==> src/rtl/mem_port_arbiter.sv <==
// Purpose: arbitrates the single-port unified memory between the IF (fetch) and MEM (load/store) stages.
// Latency: MEM_LATENCY ACCESS cycles after the grant, then a one-cycle ready pulse. One IDLE cycle separates accesses.
// Backpressure: stall stays high until every request of the current pipeline step is served. Requesters hold their inputs meanwhile.
//
// Ports:
//   clk, reset                   - clock and synchronous active-high reset
//   if_req/if_addr               - fetch request (read only)
//   if_rdata/if_ready            - fetched word and its one-cycle completion pulse
//   mem_rd/mem_wr/mem_addr/mem_wdata - load/store request (rd+wr together acts as a write)
//   mem_rdata/mem_ready          - load data and the completion pulse (for loads and stores)
//   stall                        - freezes the PC and the pipeline registers
//   ram_en/ram_we/ram_addr/ram_wdata/ram_rdata - memory port
module mem_port_arbiter #(
    parameter int MEM_LATENCY = 2,
    parameter int ADDR_W      = 32,
    parameter int DATA_W      = 32
) (
    input  logic              clk,
    input  logic              reset,
    input  logic              if_req,
    input  logic [ADDR_W-1:0] if_addr,
    output logic [DATA_W-1:0] if_rdata,
    output logic              if_ready,
    input  logic              mem_rd,
    input  logic              mem_wr,
    input  logic [ADDR_W-1:0] mem_addr,
    input  logic [DATA_W-1:0] mem_wdata,
    output logic [DATA_W-1:0] mem_rdata,
    output logic              mem_ready,
    output logic              stall,
    output logic              ram_en,
    output logic              ram_we,
    output logic [ADDR_W-1:0] ram_addr,
    output logic [DATA_W-1:0] ram_wdata,
    input  logic [DATA_W-1:0] ram_rdata
);

    localparam int CNT_W = (MEM_LATENCY > 1) ? $clog2(MEM_LATENCY) : 1;
    localparam logic [CNT_W-1:0] CNT_LOAD = CNT_W'(MEM_LATENCY - 1);

    typedef enum logic [1:0] {
        IDLE   = 2'd0,
        ACCESS = 2'd1,
        RESP   = 2'd2
    } state_t;

    state_t            state;
    logic [CNT_W-1:0]  cnt;
    logic              grant_mem;   // 1: current access belongs to MEM, 0: to IF
    logic              lat_we;
    logic              if_done;
    logic              mem_done;
    logic              mem_req;

    assign mem_req = mem_rd | mem_wr;

    // All port controls and ready pulses decode the state registers only.
    assign ram_en    = (state == ACCESS);
    assign ram_we    = ram_en & lat_we;
    assign if_ready  = (state == RESP) & ~grant_mem;
    assign mem_ready = (state == RESP) & grant_mem;

    // A requester stops stalling in the cycle its ready pulse appears,
    // so the pipeline advances on the edge that ends the RESP cycle.
    assign stall = (if_req  & ~(if_done  | if_ready)) |
                   (mem_req & ~(mem_done | mem_ready));

    always_ff @(posedge clk) begin
        if (reset) begin
            state     <= IDLE;
            cnt       <= '0;
            grant_mem <= 1'b0;
            lat_we    <= 1'b0;
            ram_addr  <= '0;
            ram_wdata <= '0;
            if_rdata  <= '0;
            mem_rdata <= '0;
            if_done   <= 1'b0;
            mem_done  <= 1'b0;
        end else begin
            case (state)
                IDLE: begin
                    // MEM holds the older instruction, so it wins a tie.
                    if (mem_req && !mem_done) begin
                        grant_mem <= 1'b1;
                        lat_we    <= mem_wr;
                        ram_addr  <= mem_addr;
                        ram_wdata <= mem_wdata;
                        cnt       <= CNT_LOAD;
                        state     <= ACCESS;
                    end else if (if_req && !if_done) begin
                        grant_mem <= 1'b0;
                        lat_we    <= 1'b0;
                        ram_addr  <= if_addr;
                        ram_wdata <= '0;
                        cnt       <= CNT_LOAD;
                        state     <= ACCESS;
                    end
                end
                ACCESS: begin
                    if (cnt == '0) begin
                        state <= RESP;
                        // Read data is valid in the last access cycle only.
                        if (!lat_we) begin
                            if (grant_mem) begin
                                mem_rdata <= ram_rdata;
                            end else begin
                                if_rdata <= ram_rdata;
                            end
                        end
                    end else begin
                        cnt <= cnt - 1'b1;
                    end
                end
                RESP: begin
                    state <= IDLE;
                end
                default: begin
                    state <= IDLE;
                end
            endcase

            // Done bits remember what was served during this stall; once the
            // pipeline advances, the inputs belong to a new step.
            if (!stall) begin
                if_done  <= 1'b0;
                mem_done <= 1'b0;
            end else if (state == RESP) begin
                if (grant_mem) begin
                    mem_done <= 1'b1;
                end else begin
                    if_done <= 1'b1;
                end
            end
        end
    end

endmodule

==> config.mk <==
export PLATFORM = ihp-sg13g2
export DESIGN_NAME = mem_port_arbiter
export DESIGN_NICKNAME = d
export VERILOG_FILES = /design/src/rtl/mem_port_arbiter.sv
export SDC_FILE = /design/constraint.sdc
export NUM_CORES = 1
export LEC_CHECK = 0
export BUFFER_PORTS_ARGS = -buffer_cell sg13g2_buf_2
export CORE_AREA = 18 18 171 174
export CTS_CLUSTER_DIAMETER = 120
export DETAILED_ROUTE_END_ITERATION = 10
export DIE_AREA = 0 0 189 192
export GPL_TIMING_DRIVEN = 0
export HOLD_SLACK_MARGIN = 0.05
export PLACE_DENSITY = 0.8
export SETUP_SLACK_MARGIN = 0.02
export SLEW_MARGIN = 30
export SYNTH_ARGS = -nofsm -noshare
export SYNTH_HDL_FRONTEND = slang
export SYNTH_SLANG_ARGS = --single-unit
==> constraint.sdc <==
create_clock -name clk -period 1.2 [get_ports clk]
set_clock_uncertainty 0.05 [all_clocks]
set_input_delay 0.24 -clock clk [delete_from_list [all_inputs] [get_ports clk]]
set_output_delay 0.24 -clock clk [all_outputs]
set_load 0.005 [all_outputs]
==> ihp-sg13g2_excerpts/config.mk <==
# Excerpt of ihp-sg13g2/config.mk
# A value set with ?= is a default, which the design's own settings replace.
export DONT_USE_CELLS += \
sg13g2_lgcp_1 \
sg13g2_sighold \
sg13g2_slgcp_1 \
sg13g2_dfrbp_2
export IO_PLACER_V ?= Metal2
export IO_PLACER_H ?= Metal3
export MIN_ROUTING_LAYER    ?= Metal2
export MAX_ROUTING_LAYER    ?= Metal5
==> ihp-sg13g2_excerpts/tech.lef <==
# Excerpt of ihp-sg13g2/lef/sg13g2_tech.lef
LAYER Metal2
  TYPE ROUTING ;
  DIRECTION VERTICAL ;
  PITCH 0.48 ;
  WIDTH 0.20 ;
END Metal2
LAYER Metal3
  TYPE ROUTING ;
  DIRECTION HORIZONTAL ;
  PITCH 0.42 ;
  WIDTH 0.20 ;
END Metal3
LAYER Metal4
  TYPE ROUTING ;
  DIRECTION VERTICAL ;
  PITCH 0.48 ;
  WIDTH 0.20 ;
END Metal4
LAYER Metal5
  TYPE ROUTING ;
  DIRECTION HORIZONTAL ;
  PITCH 0.42 ;
  WIDTH 0.20 ;
END Metal5
# Excerpt of ihp-sg13g2/lef/sg13g2_stdcell.lef
SITE CoreSite
  CLASS CORE ;
  SIZE 0.48 BY 3.78 ;
END CoreSite
==> ihp-sg13g2_excerpts/setRC.tcl <==
# Excerpt of ihp-sg13g2/setRC.tcl
# Resistance in kohm and capacitance in pF, per um of wire. Final timing uses extracted values instead.
set_layer_rc -layer Metal2 -resistance 2.53519E-03 -capacitance 1.69121E-04
set_layer_rc -layer Metal3 -resistance 1.54329E-03 -capacitance 1.82832E-04
set_layer_rc -layer Metal4 -resistance 6.31424E-04 -capacitance 1.66454E-04
set_layer_rc -layer Metal5 -resistance 6.84051E-04 -capacitance 8.57431E-05
set_wire_rc -signal -resistance 2.07259E-03 -capacitance 1.73072E-04
set_wire_rc -clock -resistance 2.48603E-03 -capacitance 1.44812E-04
==> ihp-sg13g2_excerpts/cells.lib <==
/* Parts of the Liberty data used for synthesis and timing (excerpt, values as in the source). It
   holds, for a selection of cell families, the type with the most total area after synthesis. It
   also covers part of the worst setup path after layout. Delay tables are given for some arcs of
   that path. Of an arc's conditions, only those that set its delay on the path are kept. Further
   tables are examples, with their first few index points only. Everything else is left out. */
/* ihp-sg13g2/lib/sg13g2_stdcell_typ_1p20V_25C.lib */
library (sg13g2_stdcell_typ_1p20V_25C) {
  delay_model : table_lookup;
  capacitive_load_unit (1,pf);
  leakage_power_unit : "1pW";
  time_unit : "1ns";
  voltage_unit : "1V";
  nom_temperature : 25;
  nom_voltage : 1.2;
  operating_conditions (sg13g2_stdcell_typ_1p20V_25C) {
    process : 1;
    temperature : 25;
    voltage : 1.2;
  }
  power_lut_template (POWER_7x7ds1) {
    variable_1 : input_transition_time;
    variable_2 : total_output_net_capacitance;
  }
  lu_table_template (TIMING_DELAY_7x7ds1) {
    variable_1 : input_net_transition;
    variable_2 : total_output_net_capacitance;
  }
  power_lut_template (passive_POWER_7x1ds1) {
    variable_1 : input_transition_time;
  }
  cell (sg13g2_a21o_1) {
    area : 12.7008;
    cell_leakage_power : 158.296;
    pin (X) {
      direction : "output";
      function : "((A1*A2)+B1)";
      max_capacitance : 0.3;
    }
    pin (A1) {
      direction : "input";
      capacitance : 0.00271758;
      rise_capacitance : 0.00270998;
      fall_capacitance : 0.00272519;
    }
    pin (A2) {
      direction : "input";
      capacitance : 0.00280734;
      rise_capacitance : 0.00285139;
      fall_capacitance : 0.00276328;
    }
    pin (B1) {
      direction : "input";
      capacitance : 0.00263163;
      rise_capacitance : 0.00269596;
      fall_capacitance : 0.00256731;
    }
  }
  cell (sg13g2_and2_1) {
    area : 9.072;
    cell_leakage_power : 137.61;
    pin (X) {
      direction : "output";
      function : "(A*B)";
      max_capacitance : 0.3;
    }
    pin (A) {
      direction : "input";
      capacitance : 0.00254256;
      rise_capacitance : 0.00254437;
      fall_capacitance : 0.00254074;
    }
    pin (B) {
      direction : "input";
      capacitance : 0.00253612;
      rise_capacitance : 0.0025895;
      fall_capacitance : 0.00248274;
    }
  }
  cell (sg13g2_buf_8) {
    area : 23.5872;
    pin (X) {
      direction : "output";
      function : "A";
      max_capacitance : 2.4;
      timing () {
        related_pin : "A";
        timing_sense : positive_unate;
        timing_type : combinational;
        cell_fall (TIMING_DELAY_7x7ds1) {
          index_1 ("0.0186, 0.0966, 0.174, 0.3294, 0.6408, 1.263, 2.5074");
          index_2 ("0.001, 0.1872, 0.312, 0.5184, 0.864, 1.44, 2.4");
          values ( \
            "0.0630408, 0.128584, 0.164302, 0.222447, 0.319423, 0.480942, 0.749679", \
            "0.100198, 0.166951, 0.202729, 0.260967, 0.357986, 0.519298, 0.787991", \
            "0.124937, 0.193854, 0.229647, 0.287936, 0.384826, 0.546217, 0.814808", \
            "0.160674, 0.234479, 0.270332, 0.328381, 0.425315, 0.58644, 0.855168", \
            "0.209615, 0.292884, 0.329405, 0.386781, 0.483137, 0.643491, 0.912004", \
            "0.270826, 0.368124, 0.405768, 0.465241, 0.5607, 0.720198, 0.98756", \
            "0.347584, 0.465706, 0.509064, 0.569767, 0.666411, 0.82741, 1.09411" \
          );
        }
      }
    }
    pin (A) {
      direction : "input";
      capacitance : 0.00856578;
      rise_capacitance : 0.00870885;
      fall_capacitance : 0.00842272;
    }
  }
  cell (sg13g2_dfrbpq_1) {
    area : 48.9888;
    cell_leakage_power : 510.516;
    pin (Q) {
      direction : "output";
      function : "IQ";
      max_capacitance : 0.3;
    }
    pin (CLK) {
      direction : "input";
      capacitance : 0.00276968;
      rise_capacitance : 0.00296935;
      fall_capacitance : 0.00253673;
      internal_power () {
        rise_power (passive_POWER_7x1ds1) {
          index_1 ("0.0186, 0.0966");
          values ( \
            "0.0110468, 0.0106605" \
          );
        }
      }
    }
    pin (D) {
      direction : "input";
      capacitance : 0.00141962;
      rise_capacitance : 0.00140953;
      fall_capacitance : 0.00142972;
    }
    pin (RESET_B) {
      direction : "input";
      capacitance : 0.00508666;
      rise_capacitance : 0.00509659;
      fall_capacitance : 0.00507838;
    }
    ff (IQ,IQN) {
      clear : "RESET_B'";
      clocked_on : "CLK";
      next_state : "D";
    }
  }
  cell (sg13g2_nand2_1) {
    area : 7.2576;
    cell_leakage_power : 81.2456;
    pin (Y) {
      direction : "output";
      function : "!(A*B)";
      max_capacitance : 0.3;
      internal_power () {
        related_pin : "B";
        rise_power (POWER_7x7ds1) {
          index_1 ("0.0186, 0.0966");
          index_2 ("0.001, 0.0234");
          values ( \
            "0.00191815, 0.00206323", \
            "0.00176814, 0.00192937" \
          );
        }
      }
    }
    pin (A) {
      direction : "input";
      capacitance : 0.00288593;
      rise_capacitance : 0.00292764;
      fall_capacitance : 0.00284422;
    }
    pin (B) {
      direction : "input";
      capacitance : 0.00297812;
      rise_capacitance : 0.00309603;
      fall_capacitance : 0.0028602;
    }
  }
  cell (sg13g2_nand2b_1) {
    area : 9.072;
    pin (Y) {
      direction : "output";
      function : "!(!A_N*B)";
      max_capacitance : 0.3;
      timing () {
        related_pin : "A_N";
        timing_sense : positive_unate;
        timing_type : combinational;
        cell_fall (TIMING_DELAY_7x7ds1) {
          index_1 ("0.0186, 0.0966, 0.174, 0.3294, 0.6408, 1.263, 2.5074");
          index_2 ("0.001, 0.0234, 0.039, 0.0648, 0.108, 0.18, 0.3");
          values ( \
            "0.0626503, 0.158686, 0.222765, 0.32854, 0.505194, 0.799829, 1.29049", \
            "0.0948581, 0.191487, 0.25572, 0.361616, 0.538731, 0.83314, 1.32399", \
            "0.11484, 0.211766, 0.276001, 0.381948, 0.558875, 0.853438, 1.34449", \
            "0.142651, 0.240671, 0.305152, 0.411212, 0.588038, 0.882696, 1.37386", \
            "0.179495, 0.280579, 0.34457, 0.450354, 0.627321, 0.922105, 1.41301", \
            "0.224471, 0.333789, 0.397423, 0.502937, 0.67897, 0.973889, 1.46451", \
            "0.27708, 0.403655, 0.467955, 0.573956, 0.750569, 1.04411, 1.53455" \
          );
        }
      }
    }
    pin (A_N) {
      direction : "input";
      capacitance : 0.00224218;
      rise_capacitance : 0.0022721;
      fall_capacitance : 0.00221226;
    }
    pin (B) {
      direction : "input";
      capacitance : 0.00302537;
      rise_capacitance : 0.00314371;
      fall_capacitance : 0.00290704;
    }
  }
  cell (sg13g2_nor3_1) {
    area : 9.072;
    cell_leakage_power : 95.0841;
    pin (Y) {
      direction : "output";
      function : "!(A+B+C)";
      max_capacitance : 0.3;
    }
    pin (A) {
      direction : "input";
      capacitance : 0.00301098;
      rise_capacitance : 0.00297013;
      fall_capacitance : 0.00305182;
    }
    pin (B) {
      direction : "input";
      capacitance : 0.00302226;
      rise_capacitance : 0.00301265;
      fall_capacitance : 0.00303188;
    }
    pin (C) {
      direction : "input";
      capacitance : 0.00289876;
      rise_capacitance : 0.00297618;
      fall_capacitance : 0.00282134;
    }
  }
  cell (sg13g2_o21ai_1) {
    area : 9.072;
    pin (Y) {
      direction : "output";
      function : "!((A1+A2)*B1)";
      max_capacitance : 0.3;
      timing () {
        related_pin : "B1";
        timing_sense : negative_unate;
        timing_type : combinational;
        when : "(!A1 * A2)";
        cell_rise (TIMING_DELAY_7x7ds1) {
          index_1 ("0.0186, 0.0966, 0.174, 0.3294, 0.6408, 1.263, 2.5074");
          index_2 ("0.001, 0.0234, 0.039, 0.0648, 0.108, 0.18, 0.3");
          values ( \
            "0.0262113, 0.103863, 0.156151, 0.242507, 0.386914, 0.627693, 1.0289", \
            "0.049992, 0.147256, 0.200681, 0.287231, 0.43188, 0.672791, 1.0747", \
            "0.0625123, 0.18345, 0.241251, 0.329751, 0.474512, 0.715363, 1.11694", \
            "0.0802571, 0.241576, 0.311932, 0.411152, 0.56194, 0.803997, 1.20556", \
            "0.103777, 0.328262, 0.421662, 0.547293, 0.722422, 0.979961, 1.38616", \
            "0.13537, 0.446501, 0.576663, 0.744918, 0.972709, 1.28196, 1.72688", \
            "0.176977, 0.604649, 0.788552, 1.02673, 1.33513, 1.7471, 2.29607" \
          );
        }
      }
    }
    pin (A1) {
      direction : "input";
      capacitance : 0.00337155;
      rise_capacitance : 0.00346418;
      fall_capacitance : 0.00327892;
    }
    pin (A2) {
      direction : "input";
      capacitance : 0.0033406;
      rise_capacitance : 0.00352754;
      fall_capacitance : 0.00315366;
    }
    pin (B1) {
      direction : "input";
      capacitance : 0.00320963;
      rise_capacitance : 0.00329962;
      fall_capacitance : 0.00311964;
    }
  }
}
== Word level (Yosys, flattened, before mapping) ==
Cells that the tools add are included.
Storage, ports and cells
  register bits after elaboration: 135
  bits of input ports: 133
Cells by class
  add/sub/neg operators: 1
  equality and inequality tests: 4
  multiplexer cells: 15
  bitwise gates (word level): 15
  reduce and logical (&&, ||, !) cells: 15
Operators with widths (number)
  $mux 32: 4
  $reduce_and 2->1: 5
  $reduce_and 4->1: 2
  $mux 1: 6
  $mux 2: 3
  $not 1->1: 6
  $and 1x1->1: 5
  $or 1x1->1: 4
  $pmux 2 s2: 1
  $reduce_bool 2->1: 2
  $ne 3x3->1 const B: 1
  $eq 2x1->1 const B: 1
  $eq 2x2->1 const B: 1
  $logic_and 1x1->1: 2
  $logic_not 1->1: 2
  $logic_not 2->1: 1
  $ne 2x2->1 const B: 1
  $pmux 1 s2: 1
  $reduce_or 2->1: 1
  $sub 1x1->1 const B: 1

== Depth between registers and ports, before layout ==
  depth after elaboration: 8
  mapped depth: 8
  depth with buffers taken out: 5

== Worst setup path before layout ==
OpenSTA, ideal clock, no wires.
  path type: reg-to-reg
  start: register state[0]
  end: register ram_wdata[10]
  arrival time: 0.948 ns
  required time: 1.033 ns
  setup slack: 0.086 ns
  cell stages (with the launch flop): 7
  path buffers: 2
  period minus slack after synthesis: 1.114 ns
  path through: dfrbpq_1 -> buf_16 -> or2_1 -> nor4_2 -> buf_8 -> and2_1 -> a21o_1
On the way
  word-level cells in the longest chain between the ends: 2
RTL lines
  from (decl): RTL line 47  | state_t state;
  from (signal assigned): RTL line 70  | state <= IDLE;
  from (signal assigned): RTL line 90  | state <= ACCESS;
  from (signal assigned): RTL line 97  | state <= ACCESS;
  $logic_not 2->1: RTL line 81  | case (state)
  $reduce_and 2->1 (no line)
  to (signal assigned): RTL line 88  | ram_wdata <= mem_wdata;
  to (decl): RTL line 34  | output logic [DATA_W-1:0] ram_wdata,
Every way passes these cells.
A chain may end at the register's enable or synchronous reset.

== Worst setup path after layout ==
  start: register if_done
  end: register ram_addr[2]
On the way
  word-level cells in the longest chain between the ends: 4
RTL lines
  from (decl): RTL line 51  | logic if_done;
  from (signal assigned): RTL line 78  | if_done <= 1'b0;
  from (signal assigned): RTL line 126  | if_done <= 1'b0;
  from (signal assigned): RTL line 132  | if_done <= 1'b1;
  $logic_not 1->1: RTL line 91  | end else if (if_req && !if_done) begin
  $logic_and 1x1->1: RTL line 91
  $reduce_bool 2->1 (no line)
  $reduce_and 2->1 (no line)
  to (signal assigned): RTL line 87  | ram_addr <= mem_addr;
  to (signal assigned): RTL line 94  | ram_addr <= if_addr;
  to (decl): RTL line 33  | output logic [ADDR_W-1:0] ram_addr,
Every way passes these cells.

== The excerpt's cells in the synthesized netlist ==
Instances and area
  dfrbpq_1: number 135, area of all instances 6613.5 sq um
  nand2_1: number 130, area of all instances 943.5 sq um
  a21o_1: number 65, area of all instances 825.6 sq um
  nor3_1: number 37, area of all instances 335.7 sq um
  nand2b_1: number 35, area of all instances 317.5 sq um
  and2_1: number 33, area of all instances 299.4 sq um
  buf_8: number 11, area of all instances 259.5 sq um
  o21ai_1: number 4, area of all instances 36.3 sq um
  other types (16): number 204, area of all instances 1894.8 sq um
  total: number 654, area of all instances 11525.6 sq um

== Cell delays on the worst setup path of the routed design ==
Extracted parasitics: loads include the wires, and delays are computed at the effective capacitance, not at the whole load.
Launch
  path type: reg-to-reg
  clock arrival at the launching flip-flop: 0.3712 ns
Arc by arc
  dfrbpq_1: timing arc CLK to Q, edge in and out rise to fall, wire delay to the input 0.0000 ns, slew at the input 0.0286 ns, fanout 2, load 0.0085 pF, cell delay 0.1773 ns, arrival at the output 0.5486 ns
  nand2b_1: timing arc A_N to Y, edge in and out fall to fall, wire delay to the input 0.0001 ns, slew at the input 0.0348 ns, fanout 1, load 0.0138 pF, cell delay 0.1242 ns, arrival at the output 0.6728 ns
  buf_8: timing arc A to X, edge in and out fall to fall, wire delay to the input 0.0002 ns, slew at the input 0.0905 ns, fanout 3, load 0.0383 pF, cell delay 0.1105 ns, arrival at the output 0.7835 ns
  buf_8: timing arc A to X, edge in and out fall to fall, wire delay to the input 0.0007 ns, slew at the input 0.0311 ns, fanout 1, load 0.0214 pF, cell delay 0.0761 ns, arrival at the output 0.8603 ns
  buf_16: timing arc A to X, edge in and out fall to fall, wire delay to the input 0.0005 ns, slew at the input 0.0237 ns, fanout 3, load 0.0154 pF, cell delay 0.0681 ns, arrival at the output 0.9289 ns
  o21ai_1: timing arc B1 to Y, edge in and out fall to rise, wire delay to the input 0.0003 ns, slew at the input 0.0191 ns, fanout 2, load 0.0106 pF, cell delay 0.0596 ns, arrival at the output 0.9888 ns
  buf_2: timing arc A to X, edge in and out rise to rise, wire delay to the input 0.0001 ns, slew at the input 0.1366 ns, fanout 2, load 0.0183 pF, cell delay 0.1332 ns, arrival at the output 1.1220 ns
  nand3b_1: timing arc B to Y, edge in and out rise to fall, wire delay to the input 0.0003 ns, slew at the input 0.0509 ns, fanout 1, load 0.0117 pF, cell delay 0.1332 ns, arrival at the output 1.2555 ns
  buf_8: timing arc A to X, edge in and out fall to fall, wire delay to the input 0.0002 ns, slew at the input 0.1299 ns, fanout 5, load 0.0765 pF, cell delay 0.1380 ns, arrival at the output 1.3937 ns
  buf_16: timing arc A to X, edge in and out fall to fall, wire delay to the input 0.0004 ns, slew at the input 0.0459 ns, fanout 2, load 0.0294 pF, cell delay 0.0811 ns, arrival at the output 1.4752 ns
  buf_16: timing arc A to X, edge in and out fall to fall, wire delay to the input 0.0002 ns, slew at the input 0.0222 ns, fanout 8, load 0.0433 pF, cell delay 0.0722 ns, arrival at the output 1.5477 ns
  a22oi_1: timing arc B1 to Y, edge in and out fall to rise, wire delay to the input 0.0000 ns, slew at the input 0.0238 ns, fanout 1, load 0.0095 pF, cell delay 0.1093 ns, arrival at the output 1.6570 ns
End of the path
  arrival time: 1.6572 ns
  required time: 1.3666 ns
  setup slack: -0.2906 ns

==> impl_results.md <==
- Setup TNS: -15.91 ns
- Fin. max-slew vios: 0
- Synth warnings: 1
- Die area: approximately 36000 um^2
- Lkg Pwr: about 460 nW
- Vias/cell: 5.691
- Commonest cells in the netlist: dfrbpq_1, nand2_1, a21oi_1, a21o_1, nor2_1
- Global-route wire length before repair: roughly 52000 um
- # nets final: 1404
- IO Pins: between 200 and 300
- Vias in the first global route: between 7k and 8k
- # DRC: 0
- Main synth FF type: dfrbpq_1
- Row cnt: 41
- Vert. Die Dim: 192 um
- Drt pass-1 iters: 5
- Post-route cell area: a little over 20000 um^2
- CP Data Arrival Time: between 1.5 and 2 ns
- Mapped Area: between 10000 and 15000 um^2
- Die width: approximately 190 um
- CP max FO: 8
- Netlist cell types: 24
- Synthesis-stage register bit count: about 140
- Count leader, synth: dfrbpq_1
- Initial antenna violation count: 0
- Clk slew on worst S/H paths: around 0.030 ns
- Final hold vios: 0
- Critical path endpoint category: flop
- Vias: slightly above 7k
- Final setup margin: -0.2906 ns
- Port Buffers: between 200 and 300
- Slew @ Worst Pin: between 0.2 and 0.3 ns
- CTS Buffer Depth: 3
- Mapped Avg Cell Area: ~18 um^2
- Area post-placement: ~15000 um^2
- RSZ-0062 raised after global routing: true
- Worst skew pair latency: approximately 0.37 ns
- Period utilization: 124.2%
- H-tree depth: 5
- Drt initial violations: 570
- Finished Core Util: 85.67%
- Clk sinks: ~140
- CP Class: reg -> reg
- Yosys top cell by area: dfrbpq_1
- CP Cell Sequence: nand2b_1 -> buf_8 -> buf_8 -> buf_16 -> o21ai_1 -> buf_2 -> nand3b_1 -> buf_8 -> buf_16 -> buf_16 -> a22oi_1
- Tap cell count: 0
- Clock tree from TritonCTS: built
- Crit-path slowest cell: dfrbpq_1
- Total Wirelength: between 30000 and 40000 um
- Delay of the slowest critical-path stage: approximately 0.18 ns
- Status: complete, but fails checks
- Clock root buffer: buf_8
- CP required: about 1.4 ns
- # setup viols final: 109
- Initial Util: 48.73%
- VDD IR max: 0.01207 V
- Share of cells above drive strength 1: about 41%
- Final min period: between 1 and 1.5 ns
- PD cells: 727.3 nW/um^2
- Startpoint types: flop
- Fmax: approximately 670 MHz
- Max-fanout violation count: 1
- Mapped Cells: around 650
- Top cells by area, synth: dfrbpq_1, nand2_1, a21o_1, a21oi_1, a22oi_1
- GR Overflow Total: 0
- Post-DP HPWL: approximately 24000 um
- Largest net degree at the start of global routing: 17
- Post-synthesis sequential area ratio: between 50% and 60%
- Top cell type's share of synthesized area: between 50% and 60%
- Final ANT Viol Nets: 0
- # fillers: between 700 and 800
- Area grow syn2layout: 75.82%
- Core area: 23660 um^2
- Hold slack: around 0.12 ns
- Failing checks: max-fanout violations, negative setup slack
- Ant diodes: 0
- GPL Wtd Cong: 0.6073
- CTS Buf Count: 49
- DR WL/cell: roughly 31 um
- GRT Util Overall: around 13%
- Hold Path Class: in -> reg
- Maximum capacitance violations: 0
- Worst relative slew slack: roughly nine tenths
==> where the power goes <==
| part | switching [mW] | internal (mW) | total [mW] |
|---|---|---|---|
| sequential | 0.155 | 6.62 | 6.78 |
| clock | 1.76 | 3.97 | 5.73 |
| combinational | 0.970 | 1.27 | 2.24 |
==> state kept, by name, indices dropped and copies added, names as in the netlist, 2 cells and up <==
register,count
state,2
ram_wdata,32
if_rdata,32
ram_addr,32
mem_rdata,32
==> metal layers <==
layer / vias to the layer above / wire [um] / GRT usage (%)
Metal3: 365 / 16070 / 19.34
Metal2: 3462 / 21000 / 32.99
Metal4: 10 / 2748 / 0.4524
Metal5: - / 55 / 0
Metal1: 3425 / - / -
==> path summary, 6_finish.rpt <==
check                    start      endpoint  slack (ns)  cells past startpoint
hold / removal    mem_addr[17]  ram_addr[17]        0.12                      4
hold reg to reg   mem_rdata[3]  mem_rdata[3]        0.25                      2
setup reg to reg       if_done   ram_addr[2]       -0.29                     11
setup / recovery       if_done   ram_addr[2]       -0.29                     11
==> cell type report <==
class / instances / area, um^2 / area share (%)
multi-input combinational: 455 / 4681 / 23.10
buffer: 51 / 921.7 / 4.548
timing repair buffer: 440 / 5487 / 27.07
clock inverter: 7 / 38.10 / 0.1880
clock buffer: 49 / 1504 / 7.422
sequential: 135 / 6619 / 32.66
tie: 135 / 979.8 / 4.834
inverter: 4 / 36.29 / 0.1791
==> metrics by stage <==
stage	power, mW	cells	setup WS (ns)
floorplan	7.465	788	0.08570
global placement	8.109	1052	-0.1926
detailed placement	8.206	1102	-0.5456
CTS	14.22	1267	-0.3181
global route	15.12	1276	-0.3744
finish	14.74	1276	-0.2906
==> cell families after synthesis <==
| group | count (synthesis) | share of synthesized area, % |
|---|---|---|
| flip-flops | 135 | 57.38 |
| AO/OA/AOI/OAI | 171 | 16.06 |
| AND/OR/NAND/NOR | 284 | 20.12 |
| other | 1 | 0.06297 |
| buffers and inverters | 63 | 6.376 |
==> placed cells by master, fill, tap and decap left out, types with 48 or more instances in the layout <==
cell type / n
dfrbpq_1: 132
nand2_2: 64
a21o_1: 65
nand2_1: 66
a21oi_2: 48
buf_8: 67
buf_1: 75
tiehi: 135
buf_2: 280
dlygate4sd3_1: 64
==> worst max-delay path: cells and delay by family (launching register included) <==
family | cells | cell delay [ns]
buffers and inverters | 7 | 0.68
AND/OR/NAND/NOR | 2 | 0.25
AO/OA/AOI/OAI | 2 | 0.17
flip-flops | 1 | 0.18
==> what timing repair did <==
item                                    4_1_cts  5_1_grt
pin swaps                                    17       73
endpoints found under the hold margin        96        0
hold buffers                                 64        0
gates resized for setup                     109      186
endpoints found under the setup margin      130      126
setup buffers                                49       23
Note: power is estimated with default switching activity, not from simulation.
